The PDK used here is IHP SG13G2 with a modified .lib file: the timing, capacitance and power values were changed, while the .lef, .gds and wire RC files are unchanged. All results below are for the modified .lib, and differ from what the original PDK gives.

## config.mk

```make
export PLATFORM = ihp-sg13g2
export DESIGN_NAME = autobaud_detector
export DESIGN_NICKNAME = d
export VERILOG_FILES = /design/src/rtl/autobaud_detector.sv
export SDC_FILE = /design/constraint.sdc
export NUM_CORES = 1
export LEC_CHECK = 0
export BUFFER_PORTS_ARGS = -buffer_cell sg13g2_buf_4
export CAP_MARGIN = 15
export CORE_MARGIN = 17
export CORE_UTILIZATION = 40
export DETAILED_ROUTE_END_ITERATION = 8
export LIB_FILES = /design/modified/sg13g2_stdcell_typ_1p20V_25C.lib
export PLACE_DENSITY = 0.61
export SLEW_MARGIN = 20
export SYNTH_ARGS = -nofsm -noshare
export SYNTH_HDL_FRONTEND = slang
export SYNTH_SLANG_ARGS = --single-unit
```

## constraint.sdc

```tcl
create_clock -name clock -period 5.1 [get_ports clock]
set_input_delay 0.255 -clock clock [delete_from_list [all_inputs] [get_ports clock]]
set_output_delay 0.255 -clock clock [all_outputs]
set_load 0.03 [all_outputs]
```

## src/rtl/autobaud_detector.sv

```systemverilog
// Autobaud detector: times five falling edges of a 0x55 sync character and reports clocks-per-bit.
// Optional interval-consistency check enabled by defining AUTOBAUD_CHECK_EN.
module autobaud_detector #(
  parameter int CNT_WIDTH   = 20,
  parameter int IDLE_CYCLES = 64,
  parameter int MIN_PERIOD  = 16
) (
  input  logic                 clock,
  input  logic                 reset,
  input  logic                 enable,
  input  logic                 rx,
  output logic [CNT_WIDTH-3:0] divisor,
  output logic                 locked,
  output logic                 done,
  output logic                 error
);

  // state     | meaning
  // IDLE      | detection disabled
  // ARM       | waiting for IDLE_CYCLES of continuous line-high
  // WAIT_EDGE | armed, waiting for the start-bit falling edge
  // MEASURE   | timing the span up to the fifth falling edge
  // LOCKED    | divisor valid, line ignored until enable drops
  typedef enum logic [2:0] {IDLE, ARM, WAIT_EDGE, MEASURE, LOCKED} state_t;

  localparam int IW = $clog2(IDLE_CYCLES + 1);
  localparam logic [CNT_WIDTH:0] MIN_COUNT = (CNT_WIDTH+1)'(8 * MIN_PERIOD);

  state_t               state;
  logic                 rx_s1, rx_s2, rx_prev;
  logic                 fall;
  logic [IW-1:0]        idle_cnt;
  logic [CNT_WIDTH-1:0] span;
  logic [2:0]           edge_cnt;
  logic [CNT_WIDTH:0]   pos;
  logic [CNT_WIDTH:0]   rounded;
  logic                 check_fail;

  assign fall = rx_prev & ~rx_s2;
  // span is cleared on the first edge, so the current offset from that edge is span+1
  assign pos     = {1'b0, span} + (CNT_WIDTH+1)'(1);
  assign rounded = pos + (CNT_WIDTH+1)'(4);

  always_ff @(posedge clock or posedge reset) begin
    if (reset) begin
      rx_s1   <= 1'b1;
      rx_s2   <= 1'b1;
      rx_prev <= 1'b1;
    end else begin
      rx_s1   <= rx;
      rx_s2   <= rx_s1;
      rx_prev <= rx_s2;
    end
  end

`ifdef AUTOBAUD_CHECK_EN
  logic [CNT_WIDTH:0] last_pos, t0, interval, lo, hi;
  logic               bad, interval_bad;

  assign interval     = pos - last_pos;
  assign lo           = t0 - (t0 >> 3);
  assign hi           = t0 + (t0 >> 3);
  assign interval_bad = (edge_cnt != 3'd0) && ((interval < lo) || (interval > hi));
  assign check_fail   = bad | interval_bad;

  always_ff @(posedge clock or posedge reset) begin
    if (reset) begin
      last_pos <= '0;
      t0       <= '0;
      bad      <= 1'b0;
    end else if (state == WAIT_EDGE && fall) begin
      last_pos <= '0;
      bad      <= 1'b0;
    end else if (state == MEASURE && fall) begin
      last_pos <= pos;
      if (edge_cnt == 3'd0) t0 <= interval;
      bad <= interval_bad | bad;
    end
  end
`else
  assign check_fail = 1'b0;
`endif

  always_ff @(posedge clock or posedge reset) begin
    if (reset) begin
      state    <= IDLE;
      idle_cnt <= '0;
      span     <= '0;
      edge_cnt <= '0;
      divisor  <= '0;
      locked   <= 1'b0;
      done     <= 1'b0;
      error    <= 1'b0;
    end else begin
      done  <= 1'b0;
      error <= 1'b0;
      if (!enable) begin
        state  <= IDLE;
        locked <= 1'b0;
      end else begin
        case (state)
          IDLE: begin
            idle_cnt <= '0;
            state    <= ARM;
          end
          ARM: begin
            if (!rx_s2) begin
              idle_cnt <= '0;
            end else if (idle_cnt == IW'(IDLE_CYCLES - 1)) begin
              idle_cnt <= '0;
              state    <= WAIT_EDGE;
            end else begin
              idle_cnt <= idle_cnt + IW'(1);
            end
          end
          WAIT_EDGE: begin
            if (fall) begin
              span     <= '0;
              edge_cnt <= '0;
              state    <= MEASURE;
            end
          end
          MEASURE: begin
            span <= span + CNT_WIDTH'(1);
            if (fall) begin
              edge_cnt <= edge_cnt + 3'd1;
              if (edge_cnt == 3'd3) begin
                if (pos < MIN_COUNT || check_fail) begin
                  error    <= 1'b1;
                  idle_cnt <= '0;
                  state    <= ARM;
                end else begin
                  divisor <= rounded[CNT_WIDTH:3];
                  locked  <= 1'b1;
                  done    <= 1'b1;
                  state   <= LOCKED;
                end
              end
            end else if (&span) begin
              error    <= 1'b1;
              idle_cnt <= '0;
              state    <= ARM;
            end
          end
          LOCKED: state <= LOCKED;
          default: state <= IDLE;
        endcase
      end
    end
  end

endmodule

```

## ihp-sg13g2_excerpts/config.mk

```make
# Excerpt of ihp-sg13g2/config.mk
# A value set with ?= is a default, which the design's own settings replace.
export DONT_USE_CELLS += \
sg13g2_lgcp_1 \
sg13g2_sighold \
sg13g2_slgcp_1 \
sg13g2_dfrbp_2
export IO_PLACER_V ?= Metal2
export IO_PLACER_H ?= Metal3
export CORE_MARGIN ?= 17.5
export PLACE_DENSITY ?= 0.65
export MIN_ROUTING_LAYER    ?= Metal2
export MAX_ROUTING_LAYER    ?= Metal5
```

## ihp-sg13g2_excerpts/tech.lef

```lef
# Excerpt of ihp-sg13g2/lef/sg13g2_tech.lef
LAYER Metal2
  TYPE ROUTING ;
  DIRECTION VERTICAL ;
  PITCH 0.48 ;
  WIDTH 0.20 ;
END Metal2
LAYER Metal3
  TYPE ROUTING ;
  DIRECTION HORIZONTAL ;
  PITCH 0.42 ;
  WIDTH 0.20 ;
END Metal3
LAYER Metal4
  TYPE ROUTING ;
  DIRECTION VERTICAL ;
  PITCH 0.48 ;
  WIDTH 0.20 ;
END Metal4
LAYER Metal5
  TYPE ROUTING ;
  DIRECTION HORIZONTAL ;
  PITCH 0.42 ;
  WIDTH 0.20 ;
END Metal5
# Excerpt of ihp-sg13g2/lef/sg13g2_stdcell.lef
SITE CoreSite
  CLASS CORE ;
  SIZE 0.48 BY 3.78 ;
END CoreSite
```

## ihp-sg13g2_excerpts/setRC.tcl

```tcl
# Excerpt of ihp-sg13g2/setRC.tcl
# kohm/um and pF/um, for estimates until the routed wires are extracted.
set_layer_rc -layer Metal2 -resistance 2.53519E-03 -capacitance 1.69121E-04
set_layer_rc -layer Metal3 -resistance 1.54329E-03 -capacitance 1.82832E-04
set_layer_rc -layer Metal4 -resistance 6.31424E-04 -capacitance 1.66454E-04
set_layer_rc -layer Metal5 -resistance 6.84051E-04 -capacitance 8.57431E-05
set_wire_rc -signal -resistance 2.07259E-03 -capacitance 1.73072E-04
set_wire_rc -clock -resistance 2.48603E-03 -capacitance 1.44812E-04
```

## ihp-sg13g2_excerpts/modified/cells.lib

```liberty
/* Modified .lib (not the original IHP SG13G2 values) */
/* Excerpt of the modified library that the flow read. It holds, for a selection of cell families,
   the type with the most total area after synthesis (run 1). It also covers part of the worst setup
   path after layout (run 1). Delay tables are given for some arcs of that path, cut to the rows and
   columns near its slews and loads. Further tables are examples, with their first few index points
   only. Everything else is left out. */
/* /design/modified/sg13g2_stdcell_typ_1p20V_25C.lib (modified) */
library (sg13g2_stdcell_typ_1p20V_25C) {
  delay_model : table_lookup;
  capacitive_load_unit (1,pf);
  leakage_power_unit : "1pW";
  time_unit : "1ns";
  voltage_unit : "1V";
  input_threshold_pct_fall : 50;
  input_threshold_pct_rise : 50;
  nom_voltage : 1.2;
  output_threshold_pct_fall : 50;
  output_threshold_pct_rise : 50;
  slew_lower_threshold_pct_fall : 20;
  slew_lower_threshold_pct_rise : 20;
  slew_upper_threshold_pct_fall : 80;
  slew_upper_threshold_pct_rise : 80;
  power_lut_template (POWER_7x7ds1) {
    variable_1 : input_transition_time;
    variable_2 : total_output_net_capacitance;
  }
  lu_table_template (TIMING_DELAY_7x7ds1) {
    variable_1 : input_net_transition;
    variable_2 : total_output_net_capacitance;
  }
  power_lut_template (passive_POWER_7x1ds1) {
    variable_1 : input_transition_time;
  }
  cell (sg13g2_a21oi_1) {
    area : 9.072;
    cell_leakage_power : 125.925;
    pin (Y) {
      direction : "output";
      function : "!((A1*A2)+B1)";
      max_capacitance : 0.3;
      timing () {
        related_pin : "A1";
        timing_sense : negative_unate;
        timing_type : combinational;
        cell_rise (TIMING_DELAY_7x7ds1) {
          index_1 ("0.0186, 0.0966");
          index_2 ("0.001, 0.0234, 0.039");
          values ( \
            "0.0544158, 0.207295, 0.311734", \
            "0.0842714, 0.244948, 0.349878" \
          );
        }
      }
    }
    pin (A1) {
      direction : "input";
      capacitance : 0.00295364;
      rise_capacitance : 0.0029262;
      fall_capacitance : 0.00298108;
    }
    pin (A2) {
      direction : "input";
      capacitance : 0.0029885;
      rise_capacitance : 0.0030339;
      fall_capacitance : 0.0029431;
    }
    pin (B1) {
      direction : "input";
      capacitance : 0.00282072;
      rise_capacitance : 0.00288982;
      fall_capacitance : 0.00275163;
    }
  }
  cell (sg13g2_and2_1) {
    area : 9.072;
    cell_leakage_power : 183.021;
    pin (X) {
      direction : "output";
      function : "(A*B)";
      max_capacitance : 0.3;
      timing () {
        related_pin : "A";
        timing_sense : positive_unate;
        timing_type : combinational;
        cell_rise (TIMING_DELAY_7x7ds1) {
          index_1 ("0.0186, 0.0966");
          index_2 ("0.001, 0.0234");
          values ( \
            "0.0629826, 0.128328", \
            "0.0935628, 0.159833" \
          );
        }
      }
    }
    pin (A) {
      direction : "input";
      capacitance : 0.00236458;
      rise_capacitance : 0.00236626;
      fall_capacitance : 0.00236289;
    }
    pin (B) {
      direction : "input";
      capacitance : 0.00235859;
      rise_capacitance : 0.00240823;
      fall_capacitance : 0.00230895;
    }
  }
  cell (sg13g2_buf_1) {
    area : 7.2576;
    pin (X) {
      direction : "output";
      function : "A";
      max_capacitance : 0.3;
      timing () {
        related_pin : "A";
        timing_sense : positive_unate;
        timing_type : combinational;
        cell_fall (TIMING_DELAY_7x7ds1) {
          index_1 ("0.0966, 0.174, 0.3294");
          index_2 ("0.001, 0.0234, 0.039");
          values ( \
            "0.146173, 0.243053, 0.302815", \
            "0.18027, 0.279523, 0.339473", \
            "0.22696, 0.332747, 0.392534" \
          );
        }
      }
    }
    pin (A) {
      direction : "input";
      capacitance : 0.00239919;
      rise_capacitance : 0.00243029;
      fall_capacitance : 0.00236809;
    }
  }
  cell (sg13g2_buf_4) {
    area : 14.5152;
    cell_leakage_power : 566.755;
    pin (X) {
      direction : "output";
      function : "A";
      max_capacitance : 1.2;
    }
    pin (A) {
      direction : "input";
      capacitance : 0.00392428;
      rise_capacitance : 0.00409075;
      fall_capacitance : 0.00375782;
    }
  }
  cell (sg13g2_dfrbpq_1) {
    area : 48.9888;
    cell_leakage_power : 775.984;
    pin (Q) {
      direction : "output";
      function : "IQ";
      max_capacitance : 0.3;
      timing () {
        related_pin : "CLK";
        timing_sense : non_unate;
        timing_type : rising_edge;
        cell_rise (TIMING_DELAY_7x7ds1) {
          index_1 ("0.0186, 0.0966");
          index_2 ("0.0234, 0.039, 0.0648");
          values ( \
            "0.270298, 0.323144, 0.410825", \
            "0.316836, 0.369823, 0.457068" \
          );
        }
      }
    }
    pin (CLK) {
      direction : "input";
      capacitance : 0.00279738;
      rise_capacitance : 0.00299904;
      fall_capacitance : 0.0025621;
      internal_power () {
        rise_power (passive_POWER_7x1ds1) {
          index_1 ("0.0186, 0.0966");
          values ( \
            "0.0123724, 0.0119398" \
          );
        }
      }
    }
    pin (D) {
      direction : "input";
      capacitance : 0.00143382;
      rise_capacitance : 0.00142363;
      fall_capacitance : 0.00144402;
    }
    pin (RESET_B) {
      direction : "input";
      capacitance : 0.00513753;
      rise_capacitance : 0.00514756;
      fall_capacitance : 0.00512916;
    }
    ff (IQ,IQN) {
      clear : "RESET_B'";
      clocked_on : "CLK";
      next_state : "D";
    }
  }
  cell (sg13g2_inv_1) {
    area : 5.4432;
    cell_leakage_power : 78.124;
    pin (Y) {
      direction : "output";
      function : "!(A)";
      max_capacitance : 0.3;
      timing () {
        related_pin : "A";
        timing_sense : negative_unate;
        timing_type : combinational;
        cell_rise (TIMING_DELAY_7x7ds1) {
          index_1 ("0.0186, 0.0966");
          index_2 ("0.001, 0.0234, 0.039");
          values ( \
            "0.0230325, 0.0950845, 0.143513", \
            "0.0446134, 0.142664, 0.193023" \
          );
        }
      }
    }
    pin (A) {
      direction : "input";
      capacitance : 0.0028101;
      rise_capacitance : 0.00286082;
      fall_capacitance : 0.0027594;
    }
  }
  cell (sg13g2_mux2_1) {
    area : 18.144;
    cell_leakage_power : 551.799;
    pin (X) {
      direction : "output";
      function : "(!S*A0)+(S*A1)";
      max_capacitance : 0.3;
      timing () {
        related_pin : "A0";
        timing_sense : positive_unate;
        timing_type : combinational;
        cell_rise (TIMING_DELAY_7x7ds1) {
          index_1 ("0.0186, 0.0966");
          index_2 ("0.001, 0.0234, 0.039");
          values ( \
            "0.109645, 0.207655, 0.269261", \
            "0.158932, 0.257404, 0.319144" \
          );
        }
      }
    }
    pin (A0) {
      direction : "input";
      capacitance : 0.00314202;
      rise_capacitance : 0.00319;
      fall_capacitance : 0.00309403;
    }
    pin (A1) {
      direction : "input";
      capacitance : 0.00325961;
      rise_capacitance : 0.0033074;
      fall_capacitance : 0.00321182;
    }
    pin (S) {
      direction : "input";
      capacitance : 0.00570685;
      rise_capacitance : 0.00575915;
      fall_capacitance : 0.00565455;
    }
  }
  cell (sg13g2_nand2_1) {
    area : 7.2576;
    cell_leakage_power : 170.616;
    pin (Y) {
      direction : "output";
      function : "!(A*B)";
      max_capacitance : 0.3;
      internal_power () {
        related_pin : "B";
        rise_power (POWER_7x7ds1) {
          index_1 ("0.0186, 0.0966, 0.174");
          index_2 ("0.001, 0.0234, 0.039");
          values ( \
            "0.00234014, 0.00251714, 0.00248753", \
            "0.00215713, 0.00235383, 0.00236007", \
            "0.0022967, 0.00227985, 0.00232437" \
          );
        }
      }
    }
    pin (A) {
      direction : "input";
      capacitance : 0.00294365;
      rise_capacitance : 0.00298619;
      fall_capacitance : 0.0029011;
    }
    pin (B) {
      direction : "input";
      capacitance : 0.00303768;
      rise_capacitance : 0.00315795;
      fall_capacitance : 0.0029174;
    }
  }
  cell (sg13g2_nand4_1) {
    area : 10.8864;
    pin (Y) {
      direction : "output";
      function : "!(A*B*C*D)";
      max_capacitance : 0.3;
      timing () {
        related_pin : "D";
        timing_sense : negative_unate;
        timing_type : combinational;
        cell_fall (TIMING_DELAY_7x7ds1) {
          index_1 ("0.0966, 0.174, 0.3294");
          index_2 ("0.001, 0.0234, 0.039, 0.0648");
          values ( \
            "0.119673, 0.318984, 0.454185, 0.677377", \
            "0.13915, 0.34478, 0.480572, 0.703731", \
            "0.167739, 0.389417, 0.528624, 0.753425" \
          );
        }
      }
    }
    pin (A) {
      direction : "input";
      capacitance : 0.00292845;
      rise_capacitance : 0.00296052;
      fall_capacitance : 0.00289637;
    }
    pin (B) {
      direction : "input";
      capacitance : 0.00307055;
      rise_capacitance : 0.00316912;
      fall_capacitance : 0.00297196;
    }
    pin (C) {
      direction : "input";
      capacitance : 0.00308965;
      rise_capacitance : 0.00320119;
      fall_capacitance : 0.00297811;
    }
    pin (D) {
      direction : "input";
      capacitance : 0.00305933;
      rise_capacitance : 0.0031837;
      fall_capacitance : 0.00293497;
    }
  }
  cell (sg13g2_nor2_1) {
    area : 7.2576;
    cell_leakage_power : 100.337;
    pin (Y) {
      direction : "output";
      function : "!(A+B)";
      max_capacitance : 0.3;
    }
    pin (A) {
      direction : "input";
      capacitance : 0.00422655;
      rise_capacitance : 0.00418693;
      fall_capacitance : 0.00426616;
    }
    pin (B) {
      direction : "input";
      capacitance : 0.00405749;
      rise_capacitance : 0.00415995;
      fall_capacitance : 0.00395502;
    }
  }
  cell (sg13g2_nor3_1) {
    area : 9.072;
    pin (Y) {
      direction : "output";
      function : "!(A+B+C)";
      max_capacitance : 0.3;
      timing () {
        related_pin : "C";
        timing_sense : negative_unate;
        timing_type : combinational;
        cell_rise (TIMING_DELAY_7x7ds1) {
          index_1 ("0.3294, 0.6408");
          index_2 ("0.001, 0.0234");
          values ( \
            "0.158842, 0.499363", \
            "0.203067, 0.629413" \
          );
        }
      }
    }
    pin (A) {
      direction : "input";
      capacitance : 0.00418526;
      rise_capacitance : 0.00412848;
      fall_capacitance : 0.00424203;
    }
    pin (B) {
      direction : "input";
      capacitance : 0.00420094;
      rise_capacitance : 0.00418758;
      fall_capacitance : 0.00421431;
    }
    pin (C) {
      direction : "input";
      capacitance : 0.00402928;
      rise_capacitance : 0.00413689;
      fall_capacitance : 0.00392166;
    }
  }
  cell (sg13g2_o21ai_1) {
    area : 9.072;
    cell_leakage_power : 176.03;
    pin (Y) {
      direction : "output";
      function : "!((A1+A2)*B1)";
      max_capacitance : 0.3;
      timing () {
        related_pin : "A2";
        timing_sense : negative_unate;
        timing_type : combinational;
        cell_fall (TIMING_DELAY_7x7ds1) {
          index_1 ("0.3294, 0.6408");
          index_2 ("0.001, 0.0234, 0.039");
          values ( \
            "0.0957199, 0.258862, 0.339736", \
            "0.112259, 0.333297, 0.43258" \
          );
        }
      }
      internal_power () {
        related_pin : "B1";
        rise_power (POWER_7x7ds1) {
          index_1 ("0.0186, 0.0966, 0.174");
          index_2 ("0.001, 0.0234, 0.039");
          values ( \
            "0.00200232, 0.00260952, 0.00260051", \
            "0.00182099, 0.00233046, 0.00237654", \
            "0.0019963, 0.00215943, 0.00232065" \
          );
        }
      }
    }
    pin (A1) {
      direction : "input";
      capacitance : 0.0034727;
      rise_capacitance : 0.00356811;
      fall_capacitance : 0.00337729;
    }
    pin (A2) {
      direction : "input";
      capacitance : 0.00344082;
      rise_capacitance : 0.00363337;
      fall_capacitance : 0.00324827;
    }
    pin (B1) {
      direction : "input";
      capacitance : 0.00330592;
      rise_capacitance : 0.00339861;
      fall_capacitance : 0.00321323;
    }
  }
  cell (sg13g2_or4_2) {
    area : 16.3296;
    cell_leakage_power : 285.743;
    pin (X) {
      direction : "output";
      function : "(A+B+C+D)";
      max_capacitance : 0.6;
      timing () {
        related_pin : "A";
        timing_sense : positive_unate;
        timing_type : combinational;
        cell_rise (TIMING_DELAY_7x7ds1) {
          index_1 ("0.0186, 0.0966");
          index_2 ("0.001, 0.0468");
          values ( \
            "0.102584, 0.202405", \
            "0.162491, 0.262642" \
          );
        }
      }
    }
    pin (A) {
      direction : "input";
      capacitance : 0.00279903;
      rise_capacitance : 0.00281067;
      fall_capacitance : 0.00278738;
    }
    pin (B) {
      direction : "input";
      capacitance : 0.00271969;
      rise_capacitance : 0.00275469;
      fall_capacitance : 0.00268469;
    }
    pin (C) {
      direction : "input";
      capacitance : 0.00268522;
      rise_capacitance : 0.00273832;
      fall_capacitance : 0.00263211;
    }
    pin (D) {
      direction : "input";
      capacitance : 0.00259209;
      rise_capacitance : 0.00270668;
      fall_capacitance : 0.0024775;
    }
  }
  cell (sg13g2_xnor2_1) {
    area : 14.5152;
    cell_leakage_power : 231.773;
    pin (Y) {
      direction : "output";
      function : "!(A^B)";
      max_capacitance : 0.3;
      timing () {
        related_pin : "A";
        timing_sense : non_unate;
        timing_type : combinational;
        cell_rise (TIMING_DELAY_7x7ds1) {
          index_1 ("0.0186, 0.0966");
          index_2 ("0.001, 0.0234");
          values ( \
            "0.0962811, 0.329955", \
            "0.14503, 0.386892" \
          );
        }
      }
    }
    pin (A) {
      direction : "input";
      capacitance : 0.0075332;
      rise_capacitance : 0.00757767;
      fall_capacitance : 0.00748872;
    }
    pin (B) {
      direction : "input";
      capacitance : 0.00681834;
      rise_capacitance : 0.00684688;
      fall_capacitance : 0.00678979;
    }
  }
}
```

# results with the modified .lib
The excerpt's cells in the synthesized netlist (run 1)
cells by type
  cell              number  area of all instances (sq um)
  dfrbpq_1          57      2792.4
  o21ai_1           70      635.0
  nand2_1           49      355.6
  a21oi_1           23      208.7
  nand4_1           16      174.2
  nor2_1            22      159.7
  xnor2_1           10      145.2
  nor3_1            15      136.1
  inv_1             23      125.2
  buf_4             7       101.6
  buf_1             13      94.3
  and2_1            9       81.6
  mux2_1            1       18.1
  or4_2             1       16.3
  other types (21)  82      930.6
  all cells         398     5974.6

Slew, load and delay along the final worst setup path (run 1)
With extracted wires. A load is pins plus wire; the timer also models wire resistance, so a delay can differ from the table's value at that load.

start of the path
  kind = reg-to-reg
  clock arrival at the launching flip-flop = 0.6301 ns

arc by arc
  cell      timing arc  edges         input wire delay (ns)  input slew (ns)  load (pF)  arc delay (ns)  arrival at the output (ns)
  dfrbpq_1  CLK -> Q    rise -> rise  0.0000                 0.0636           0.0358     0.3390          0.9690
  nand4_1   D -> Y      rise -> fall  0.0001                 0.1832           0.0362     0.4591          1.4282
  nor3_1    C -> Y      fall -> rise  0.0005                 0.4593           0.0164     0.4363          1.8650
  o21ai_1   A2 -> Y     rise -> fall  0.0001                 0.3984           0.0206     0.2534          2.1185
  buf_1     A -> X      fall -> fall  0.0004                 0.1989           0.0288     0.3086          2.4274
  buf_1     A -> X      fall -> fall  0.0002                 0.1650           0.0184     0.2533          2.6810
  buf_1     A -> X      fall -> fall  0.0002                 0.1159           0.0242     0.2551          2.9363
  buf_1     A -> X      fall -> fall  0.0002                 0.1398           0.0226     0.2599          3.1964
  o21ai_1   A1 -> Y     fall -> rise  0.0000                 0.1352           0.0040     0.1340          3.3304

end of the path
  arrival = 3.3305 ns
  data required time = 5.5709 ns
  path slack = 2.2405 ns

# results with the modified .lib
==> results of run 1 <==
## per-layer routing
layer,up-vias,GRT usage,part of all wire
Metal4,0,0,0.015
Metal5,-,0,0
Metal2,1311,0.157,0.54
Metal3,35,0.102,0.45
Metal1,1535,-,-
## flip-flops by register name (all words and copies together), names as in the netlist, 3 cells and up
signal / cells
state: 3
edge_cnt: 3
idle_cnt: 7
divisor: 18
span: 20
## final timing paths
path / from / end / slack (ns) / cells after the start
setup reg to reg: span[5] / divisor[1] / 2.24 / 8
setup / recovery: span[5] / divisor[1] / 2.24 / 8
hold reg to reg: rx_s1 / rx_s2 / 0.25 / 0
min in group asynchronous: reset / error / 0.59 / 3
max in group asynchronous: reset / span[5] / 2.99 / 6
hold / removal: rx_s1 / rx_s2 / 0.25 / 0
## worst register-to-register path, delay by kind of cell, from the launching register on
family,cells,stage delay [ns]
AOI/OAI and AO/OA,2,0.38
buffers and inverters,4,1.08
DFF,1,0.34
and+or+nand+nor,2,0.90
## power groups by stage
stage | clock (uW) | combinational (uW) | sequential [uW]
2_1_floorplan | 0 | 103 | 767
3_3_place_gp | 0 | 125 | 775
3_5_place_dp | 0 | 127 | 776
4_1_cts | 402 | 130 | 762
5_1_grt | 424 | 145 | 766
6_report | 393 | 130 | 762
## through the flow
stage                     cell area, um^2  setup slack, ns  std cells  utilization  power, uW
after global routing                 6740             1.89        454        0.472       1330
after floorplan                      5970             3.03        398            -        870
after CTS                            6740             2.23        454        0.472       1290
after global placement               6260             2.37        427        0.438        900
after detailed placement             6260             2.26        427        0.438        903
final                                6740             2.24        454        0.472       1290
## timing repair
action / CTS / global route
hold endpoints to repair: 6 / 0
resized for setup: 0 / 0
hold buffers: 3 / 0
## kinds of logic after synthesis
kind of cell	Yosys count	share of synthesized area
AO/OA/AOI/OAI	103	0.161
XOR/XNOR	18	0.0437
AND/OR/NAND/NOR	169	0.255
multiplexers	1	0.00304
buffers and inverters	50	0.0698
flip-flops	57	0.467
## layout make-up
cell class	instances	area, um^2
flip-flops and latches	57	2790
clock inverters	7	38.1
fillers	895	7540
multi-input cells	291	2770
clock buffers	17	392
repair buffers	58	622
inverters	24	132
## cells in the final DEF, fill, tap and decap left out, types with 2 or more instances in the layout
cell	n
xnor2_1	10
and3_1	2
inv_1	30
nor4_1	6
nand2b_1	10
dfrbpq_1	57
buf_1	31
nor2b_1	3
o21ai_1	70
nor2_1	22
and2_1	9
nand3b_1	2
xor2_1	8
buf_4	25
a21oi_1	23
a22oi_1	6
nor3_1	15
and4_1	3
nand3_1	24
nor4_2	2
nand2_1	49
a21o_1	3
dlygate4sd3_1	3
buf_8	16
nand4_1	16
==> impl_results.md, run 1 <==
* Status: finished, violations left
* Violated checks: fanout limit
* Crit-path leading delay family: buffers and inverters
* Syn Nets at approximately 400
* Flops & latches, synth at 57
* Antenna viol nets, final at 0
* Slowest CP cell: nand4_1
* Die W at 156 um
* Placeable Area at 14300 um^2
* PD cells at 191 nW/um^2
* Clock sink count at 57
* Top-count cell post-synth: o21ai_1
* Clock transition at path regs at 0.06 ns
* Slew @ Worst Pin at between 0.6 and 0.7 ns
* Number of diodes at 0
* Final-report hold violation count at 0
* Synth Instances at approximately 400
* Unique masters post-synth at 35
* Dominant synthesized flop cell: dfrbpq_1
* Slew Viols, Final at 0
* Vias in the first global route at 2912
* Well Taps at 0
* Crit Path Max Fanout at 8
* Total gr overflow at 0
* Switching power total at 250 uW
* CTS Buf Count at 17
* CTS Root Buffer Type: buf_4
* HPWL Detailed at 7860 um
* Largest net degree at the start of global routing at 17
* Internal cell power at 1030 uW
* Flop pwr share at 0.593
* I/O pin total at 25
* # port buffers at 24
* Critical-path cell list: nand4_1 > nor3_1 > o21ai_1 > buf_1 > buf_1 > buf_1 > buf_1 > o21ai_1
* GP Congestion at 0.450
* Initial Util at 0.418
* CP Launch Type: flip-flop
* Synth area leader: dfrbpq_1
* Via density per instance at 6.35
* Final net count at between 400 and 500
* Maximum Capacitance Violations at 0
* Die Ht at 156 um
* Max Fclk at 0.350 GHz
* Yosys warnings at 1
* Clk pwr share at 0.306
* Area Growth Syn to Fin at 12.8%
* HP Class: flip-flop to flip-flop
* Comb power frac at 0.101
* Antenna violations before repair at 0
* Tcrit/Tclk final at 0.561
* Peak VDD IR at 0.00409 V
* CP max stage delay at 0.46 ns
* CP endpoint kind: flip-flop
* DR iter-0 viols at 160
* Setup violations, final at 0
* Mapped cell area at 5970 um^2
* CTS tree: done
* Slew HR at 0.737
* Setup TNS at 0 ns
* Worst path required time at 5.57 ns
* CP dominant cell by count: buf_1
* # DRC at 0
* Seq/Total Area, Yosys at 0.467
* Metal3 Wirelength at between 4000 and 5000 um
* Worst EP arrival at 3.33 ns
* Share of cells above drive strength 1 at 0.104
* Clock latency at the later pin of the worst-skew pair at 0.64 ns
* Count of standard-cell rows at 31
* Worst hold margin at 0.248 ns
* RSZ-0062 raised after global routing: false
* Final Skew at 0.0104 ns
* Max clock buf depth at 2
* Synth top cells by count: 70 x o21ai_1, 57 x dfrbpq_1, 49 x nand2_1
* Top cells by area, synth: dfrbpq_1 47%, o21ai_1 11%, nand2_1 6.0%
* Post-CTS setup buffers at 0
* Post-Route WL at 10600 um
* Syn Area/Cell at ~15 um^2
* Routed via count at roughly 2900
* Critical path class: flip-flop to flip-flop
* H-tree levels at 4
* Sw Ratio at 0.195
* TritonRoute pass-1 iters at 4
* DIE AREA at 24400 um^2
* Wire per inst at between 20 and 25 um
* First-pass GRT wire length at 17700 um
* Metal4 wire len at 155 um
* Pins over their fanout limit at 1
* Buf/Inv on CP at 4
* All-Layer GR Usage at 0.0635
* Post-synth top area share at 0.467
* Pleak at 0.814 uW
* Metal2 Wirelength at approximately 5700 um
* Period minus WS final at between 2 and 3 ns
No activity file was read; power rests on OpenSTA's default activity.
==> run 2: changes to the inputs <==
--- a/config.mk
+++ b/config.mk
@@ -11,7 +11,7 @@
 export CORE_UTILIZATION = 40
 export DETAILED_ROUTE_END_ITERATION = 8
 export LIB_FILES = /design/modified/sg13g2_stdcell_typ_1p20V_25C.lib
-export PLACE_DENSITY = 0.61
+export PLACE_DENSITY = 0.63
 export SLEW_MARGIN = 20
 export SYNTH_ARGS = -nofsm -noshare
 export SYNTH_HDL_FRONTEND = slang
==> constraint.sdc (replaced) <==
create_clock -name clock -period 2.3 [get_ports clock]
set_input_delay 0.115 -clock clock [delete_from_list [all_inputs] [get_ports clock]]
set_output_delay 0.115 -clock clock [all_outputs]
set_load 0.03 [all_outputs]
# results with the modified .lib
==> run 2 against run 1 <==
Critical endpoint is now divisor[15]. Critical path depth unchanged. Non-clock buffer count increased by 18. Wire length increased by 0.38%. Critical path type unchanged. The flow still finishes with violations (fanout limit). Final cell count increased by 4.0%. Hold slack improved by 0.0036 ns. Register-to-register slack got worse by 2.1 ns. Maximum frequency increased by 33%. Via count increased by 4.4%. Die area unchanged. Worst setup slack got worse by 2.1 ns. Sequential cell count unchanged.
==> impl_results.md, run 2 (same netlist as run 1, synthesis figures left out) <==
* CP max stage delay at 0.34 ns (-0.12 ns)
* CP dominant cell by count: buf_1
* Internal cell power at 2300 uW (+120%)
* CP Launch Type: flip-flop
* Biggest regs: span x20, divisor x18, idle_cnt x7
* Antenna violations before repair at 0 (unchanged)
* Pins over their fanout limit at 1 (unchanged)
* Slew HR at 0.817 (+0.0803)
* Initial Util at 0.418 (unchanged)
* Placeable Area at 14300 um^2 (unchanged)
* Setup violations, final at 0 (unchanged)
* Pleak at 0.807 uW (-0.84%)
* PD cells at 412 nW/um^2 (+120%)
* Slowest CP cell: nand4_1
* CP endpoint kind: flip-flop
* Count of standard-cell rows at 31 (unchanged)
* Max Fclk at 0.464 GHz (+33%)
* Via density per instance at 6.38 (+0.46%)
* RSZ-0062 raised after global routing: true
* Slew Viols, Final at 0 (unchanged)
* Wire per inst at 22.5 um (-3.4%)
* Clock sink count at 57 (unchanged)
* DR iter-0 viols at 224 (+40%)
* Routed via count at 3009 (+4.4%)
* Total power at 2850 uW (+120%)
* Final Skew at 0.0139 ns (+0.00352 ns)
* Maximum Capacitance Violations at 0 (unchanged)
* Place WS at 0.000963 ns (-2.26 ns)
* Switching power total at 549 uW (+120%)
* Sw Ratio at 0.193 (-0.00163)
* Die W at 156 um (unchanged)
* Metal2 Wirelength at 5630 um (-1.4%)
* Well Taps at 0 (unchanged)
* Post-Route WL at 10600 um (+0.38%)
* Largest net degree at the start of global routing at 17 (unchanged)
* Vias in the first global route at 2995 (+2.9%)
* Register name with the most flops: span
* Crit Path Max Fanout at 8 (unchanged)
* CTS Buf Count at 17 (unchanged)
* Area Growth Syn to Fin at 15.5%
* Peak VDD IR at 0.00740 V (+81%)
* Commonest cells after routing, fill and taps aside: 70 x o21ai_1, 57 x dfrbpq_1, 49 x nand2_1
* Slew @ Worst Pin at 0.458 ns (-0.201 ns)
* Clock transition at path regs at 0.06 ns (about the same)
* Die Ht at 156 um (unchanged)
* Setup TNS at 0 ns (unchanged)
* CTS tree: done
* Worst EP arrival at 2.64 ns (-0.69 ns)
* Largest register FFs at 20 (unchanged)
* H-tree levels at 4 (unchanged)
* First-pass GRT wire length at 17800 um (+0.33%)
* Flop pwr share at 0.595 (+0.002)
* Most common cell after layout, fill and taps aside: o21ai_1
* Highest metal used: Metal4
* All-Layer GR Usage at 0.0636 (+0.000123)
* Post-route setup slack at 0.144 ns (-2.10 ns)
* Critical-path cell list: nand4_1 > buf_1 > nor3_2 > o21ai_1 > buf_1 > buf_1 > a21oi_1 > nand3_1
* Total gr overflow at 0 (unchanged)
* Period minus WS final at 2.16 ns (-0.704 ns)
* TritonRoute pass-1 iters at 4 (unchanged)
* Critical path class: flip-flop to flip-flop
* Max clock buf depth at 2 (unchanged)
* Metal4 wire len at 358 um (+130%)
* Register Area at 2790 um^2 (unchanged)
* CTS Root Buffer Type: buf_4
* Clk pwr share at 0.302 (-0.004)
* Final net count at 471 (+4.0%)
* HP Class: flip-flop to flip-flop
* Tcrit/Tclk final at 0.937 (+0.377)
* Metal3 Wirelength at 4620 um (-1.8%)
* Share of cells above drive strength 1 at 0.119 (+0.0151)
* Comb power frac at 0.103 (+0.002)
* Multi-input gate area at 2780 um^2 (+0.66%)
* Clock latency at the later pin of the worst-skew pair at 0.63 ns (about the same)
* Final-report hold violation count at 0 (unchanged)
* # port buffers at 24 (unchanged)
* I/O pin total at 25 (unchanged)
* Status: finished, violations left
* GP Congestion at 0.456 (+1.4%)
* Worst path required time at 2.78 ns (-2.79 ns)
* # DRC at 0 (unchanged)
* Antenna viol nets, final at 0 (unchanged)
* Filler cells at 867 (-3.1%)
* Number of diodes at 0 (unchanged)
* Violated checks: fanout limit
* HPWL Detailed at 8070 um (+2.7%)
* DIE AREA at 24400 um^2 (unchanged)
[run 2: cell types whose count changed in the layout (fill, tap and decap cells not counted)]
cell / previous run / this run
nor2_1: 22 / 21
nor2_2: 0 / 1
buf_2: 0 / 6
buf_1: 31 / 43
nor3_1: 15 / 13
nor3_2: 0 / 2
[run 2: worst paths after layout]
| check | from | depth (start not counted) | slack (ns) | end |
|---|---|---|---|---|
| max in group asynchronous | reset | 5 | 0.93 | divisor[1] |
| hold reg to reg | rx_s1 | 0 | 0.25 | rx_s2 |
| setup / recovery | span[2] | 8 | 0.14 | divisor[15] |
| hold / removal | rx_s1 | 0 | 0.25 | rx_s2 |
| min in group asynchronous | reset | 3 | 0.64 | edge_cnt[1] |
| setup reg to reg | span[2] | 8 | 0.14 | divisor[15] |
[run 2: layout make-up]
class,instances,share of cell area
clock buffer,17,0.0568
clock inverter,7,0.00552
inverter,24,0.0192
multi-input combinational,291,0.403
sequential,57,0.405
timing repair buffer,76,0.111
[run 2: what timing repair did]
item                                    CTS  global route
pin swaps                                 1             2
endpoints found under the hold margin    10             0
resized for setup                         0             7
setup buffers                             1             3
hold buffers                              3             0
cloned                                    0             0
endpoints found under the setup margin    2            27
[run 2: critical path, delay by kind of cell, from the launching register on]
| family | cells | cell delay (ns) |
|---|---|---|
| AND/OR/NAND/NOR | 3 | 0.63 |
| AO/OA/AOI/OAI | 2 | 0.24 |
| buffers and inverters | 3 | 0.86 |
| flip-flops | 1 | 0.29 |
[run 2: per-layer routing]
metal | vias to the layer above | GRT usage
Metal2 | 1374 | 0.161
Metal3 | 64 | 0.0986
Metal5 | - | 0
Metal4 | 0 | 0.00186
Metal1 | 1571 | -
[run 2: power by group through the flow]
| stage | sequential, uW | combinational, uW | clock, uW |
|---|---|---|---|
| after floorplan | 1700 | 227 | 0 |
| after global placement | 1720 | 280 | 0 |
| after detailed placement | 1720 | 287 | 0 |
| after CTS | 1690 | 292 | 878 |
| after global routing | 1700 | 332 | 938 |
| final | 1690 | 294 | 860 |
[run 2: through the flow]
stage,utilization,hold WS [ns],area [um^2],cells
after floorplan,-,0.176,5970,398
after global placement,0.446,0.227,6370,441
after detailed placement,0.446,0.229,6370,441
after CTS,0.480,0.251,6850,469
after global routing,0.483,0.268,6900,472
final,0.483,0.251,6900,472
==> run 3: changes to the inputs <==
--- a/config.mk
+++ b/config.mk
@@ -10,6 +10,7 @@
 export CORE_MARGIN = 17
 export CORE_UTILIZATION = 40
 export DETAILED_ROUTE_END_ITERATION = 8
+export GPL_TIMING_DRIVEN = 0
 export LIB_FILES = /design/modified/sg13g2_stdcell_typ_1p20V_25C.lib
 export PLACE_DENSITY = 0.63
 export SLEW_MARGIN = 20
# results with the modified .lib
==> run 3 against run 2 <==
The run still ends with fanout limit unresolved. Critical endpoint is now divisor[13]. Worst setup slack worse by 0.064 ns. Highest routed layer is now Metal5. Maximum frequency is 2.9% lower. Design area is 7.3% higher. Sequential cell count stayed put. Largest cell class is now multi-input gates.
==> impl_results.md, run 3 (same netlist as run 1, synthesis figures left out) <==
* R2r setup slk at 0.08 ns (-0.06 ns)
* Vias in the first global route at 3197 (+6.7%)
* GP Congestion at 0.444 (-2.6%)
* Internal cell power at 2320 uW (+1.0%)
* Finished Core Util at 0.518 (+0.0351)
* RSZ-0062 raised after global routing: true
* Clock transition at path regs at 0.06 ns (about the same)
* HP Class: primary input to async pin
* Post-Route WL at 12000 um (+13%)
* Tcrit/Tclk final at 0.965 (+0.0277)
* Biggest regs: span x20, divisor x18, idle_cnt x7
* Number of diodes at 0 (unchanged)
* Setup TNS at 0 ns (unchanged)
* CP endpoint kind: flip-flop
* # DRC at 0 (unchanged)
* Layout Cells excl Fill at 492 (+4.2%)
* First-pass GRT wire length at 19400 um (+9.1%)
* Final-report hold violation count at 0 (unchanged)
* Slew HR at 0.774 (-0.0432)
* Initial Util at 0.418 (unchanged)
* CTS Root Buffer Type: buf_4
* Worst setup path startpoint: span[12]
* Status: finished, violations left
* Clock sink count at 57 (unchanged)
* Share of cells above drive strength 1 at 0.181 (+0.0623)
* Worst path required time at 2.79 ns (about the same)
* Slew Viols, Final at 0 (unchanged)
* Sw Ratio at 0.197 (+0.00449)
* Die W at 156 um (unchanged)
* Die Ht at 156 um (unchanged)
* Routed via count at 3205 (+6.5%)
* Metal3 Resource Use GR at 0.104 (+0.00523)
* Worst reg2reg path depth at 9 (+1)
* Setup violations, final at 0 (unchanged)
* DIE AREA at 24400 um^2 (unchanged)
* Flop pwr share at 0.585 (-0.010)
* Multi-input gate area at 2830 um^2 (+1.6%)
* All-Layer GR Usage at 0.0692 (+0.00565)
* Antenna violations before repair at 0 (unchanged)
* Clock latency at the later pin of the worst-skew pair at 0.64 ns (about the same)
* I/O pin total at 25 (unchanged)
* Slew @ Worst Pin at 0.566 ns (+0.108 ns)
* Maximum Capacitance Violations at 0 (unchanged)
* Critical Path Sink: divisor[13]
* TritonRoute pass-1 iters at 4 (unchanged)
* Dpl cells at 450 (+2.0%)
* PD cells at 391 nW/um^2 (-5.3%)
* CP Launch Type: flip-flop
* Area Growth Syn to Fin at 23.9%
* Register Area at 2800 um^2 (+0.19%)
* Crit Path Max Fanout at 8 (unchanged)
* Final Skew at 0.00611 ns (-0.00784 ns)
* Worst hold margin at 0.0257 ns (-0.226 ns)
* Switching power total at 571 uW (+4.0%)
* Final net count at 491 (+4.2%)
* Clk pwr share at 0.300 (-0.002)
* Violated checks: fanout limit
* Comb power frac at 0.115 (+0.012)
* Period minus WS final at 2.22 ns (+0.0637 ns)
* Most common cell after layout, fill and taps aside: o21ai_1
* Largest net degree at the start of global routing at 17 (unchanged)
* Peak VDD IR at 0.00487 V (-34%)
* Register name with the most flops: span
* Count of standard-cell rows at 31 (unchanged)
* Max Fclk at 0.451 GHz (-2.9%)
* GR Layer Usage Metal4 at 0 (-0.00186)
* Metal2 Use GR at 0.181 (+0.0208)
* Well Taps at 0 (unchanged)
* Pins over their fanout limit at 1 (unchanged)
* Critical path class: flip-flop to flip-flop
* CTS tree: done
* Placeable Area at 14300 um^2 (unchanged)
* Worst EP arrival at 2.71 ns (+0.07 ns)
* Pleak at 0.784 uW (-2.9%)
* HPWL Detailed at 8440 um (+4.5%)
* DR iter-0 viols at 205 (-8.5%)
* H-tree levels at 4 (unchanged)
* Via density per instance at 6.51 (+2.2%)
* Commonest cells after routing, fill and taps aside: 70 x o21ai_1, 54 x dfrbpq_1, 49 x nand2_1
* Max clock buf depth at 2 (unchanged)
* Reg-to-reg startpoint: span[12]
* CTS Buf Count at 17 (unchanged)
* Worst reg2reg endpoint: divisor[13]
* Largest register FFs at 20 (unchanged)
* Filler cells at 814 (-6.1%)
* # port buffers at 24 (unchanged)
* Wire per inst at 24.4 um (+8.4%)
* Top Usage Layer GRT: Metal2
* Antenna viol nets, final at 0 (unchanged)
* Total gr overflow at 0 (unchanged)
run 3: worst min path at each step:
stage          start          to  slack [ns]  cells after the start
3_3_place_gp   rx_s1       rx_s2        0.23                      0
2_1_floorplan     rx       rx_s1        0.18                      1
5_1_grt        reset  divisor[8]        0.06                      3
4_1_cts        reset  divisor[8]        0.04                      3
3_5_place_dp   rx_s1       rx_s2        0.23                      0
6_report       reset  divisor[8]        0.03                      3
run 3: stage by stage:
step | power (uW) | setup WS [ns] | instance area [um^2]
floorplan | 1930 | 0.233 | 5970
global placement | 2000 | -0.194 | 6320
detailed placement | 2010 | -0.870 | 6530
CTS | 2890 | 0.00359 | 7260
global route | 3010 | -0.0787 | 7400
finish | 2890 | 0.0806 | 7400
run 3: power by group through the flow:
stage	clock network (uW)	logic [uW]	registers (uW)
final	869	332	1690
after global routing	940	365	1700
after CTS	887	311	1690
after detailed placement	0	294	1720
after global placement	0	277	1720
after floorplan	0	227	1700
run 3: metal layers:
layer   wire (um)  vias to the layer above
Metal5          5                        -
Metal4        717                        2
Metal3       5070                      126
Metal2       6200                     1459
Metal1          -                     1618
run 3: layout make-up:
| cell class | instances | area share |
|---|---|---|
| plain buffers | 22 | 0.0355 |
| flip-flops and latches | 57 | 0.378 |
| clock inverters | 7 | 0.00515 |
| inverters | 24 | 0.0179 |
| multi-input cells | 291 | 0.382 |
| repair buffers | 74 | 0.129 |
| clock buffers | 17 | 0.0529 |
run 3: critical path, cell delays in order (launching register included):
cell and delay, ns:
dfrbpq_1 0.23, buf_2 0.15, buf_8 0.18, nand4_1 0.22, nor4_2 0.32, buf_2 0.30
xnor2_1 0.19, and4_1 0.19, xnor2_1 0.19, o21ai_1 0.10
run 3: what timing repair did:
action | CTS | global route
setup buffers | 15 | 5
resized for setup | 31 | 22
setup endpoints to repair | 39 | 41
hold buffers | 2 | 0
endpoints found under the hold margin | 15 | 0
pin swaps | 11 | 14
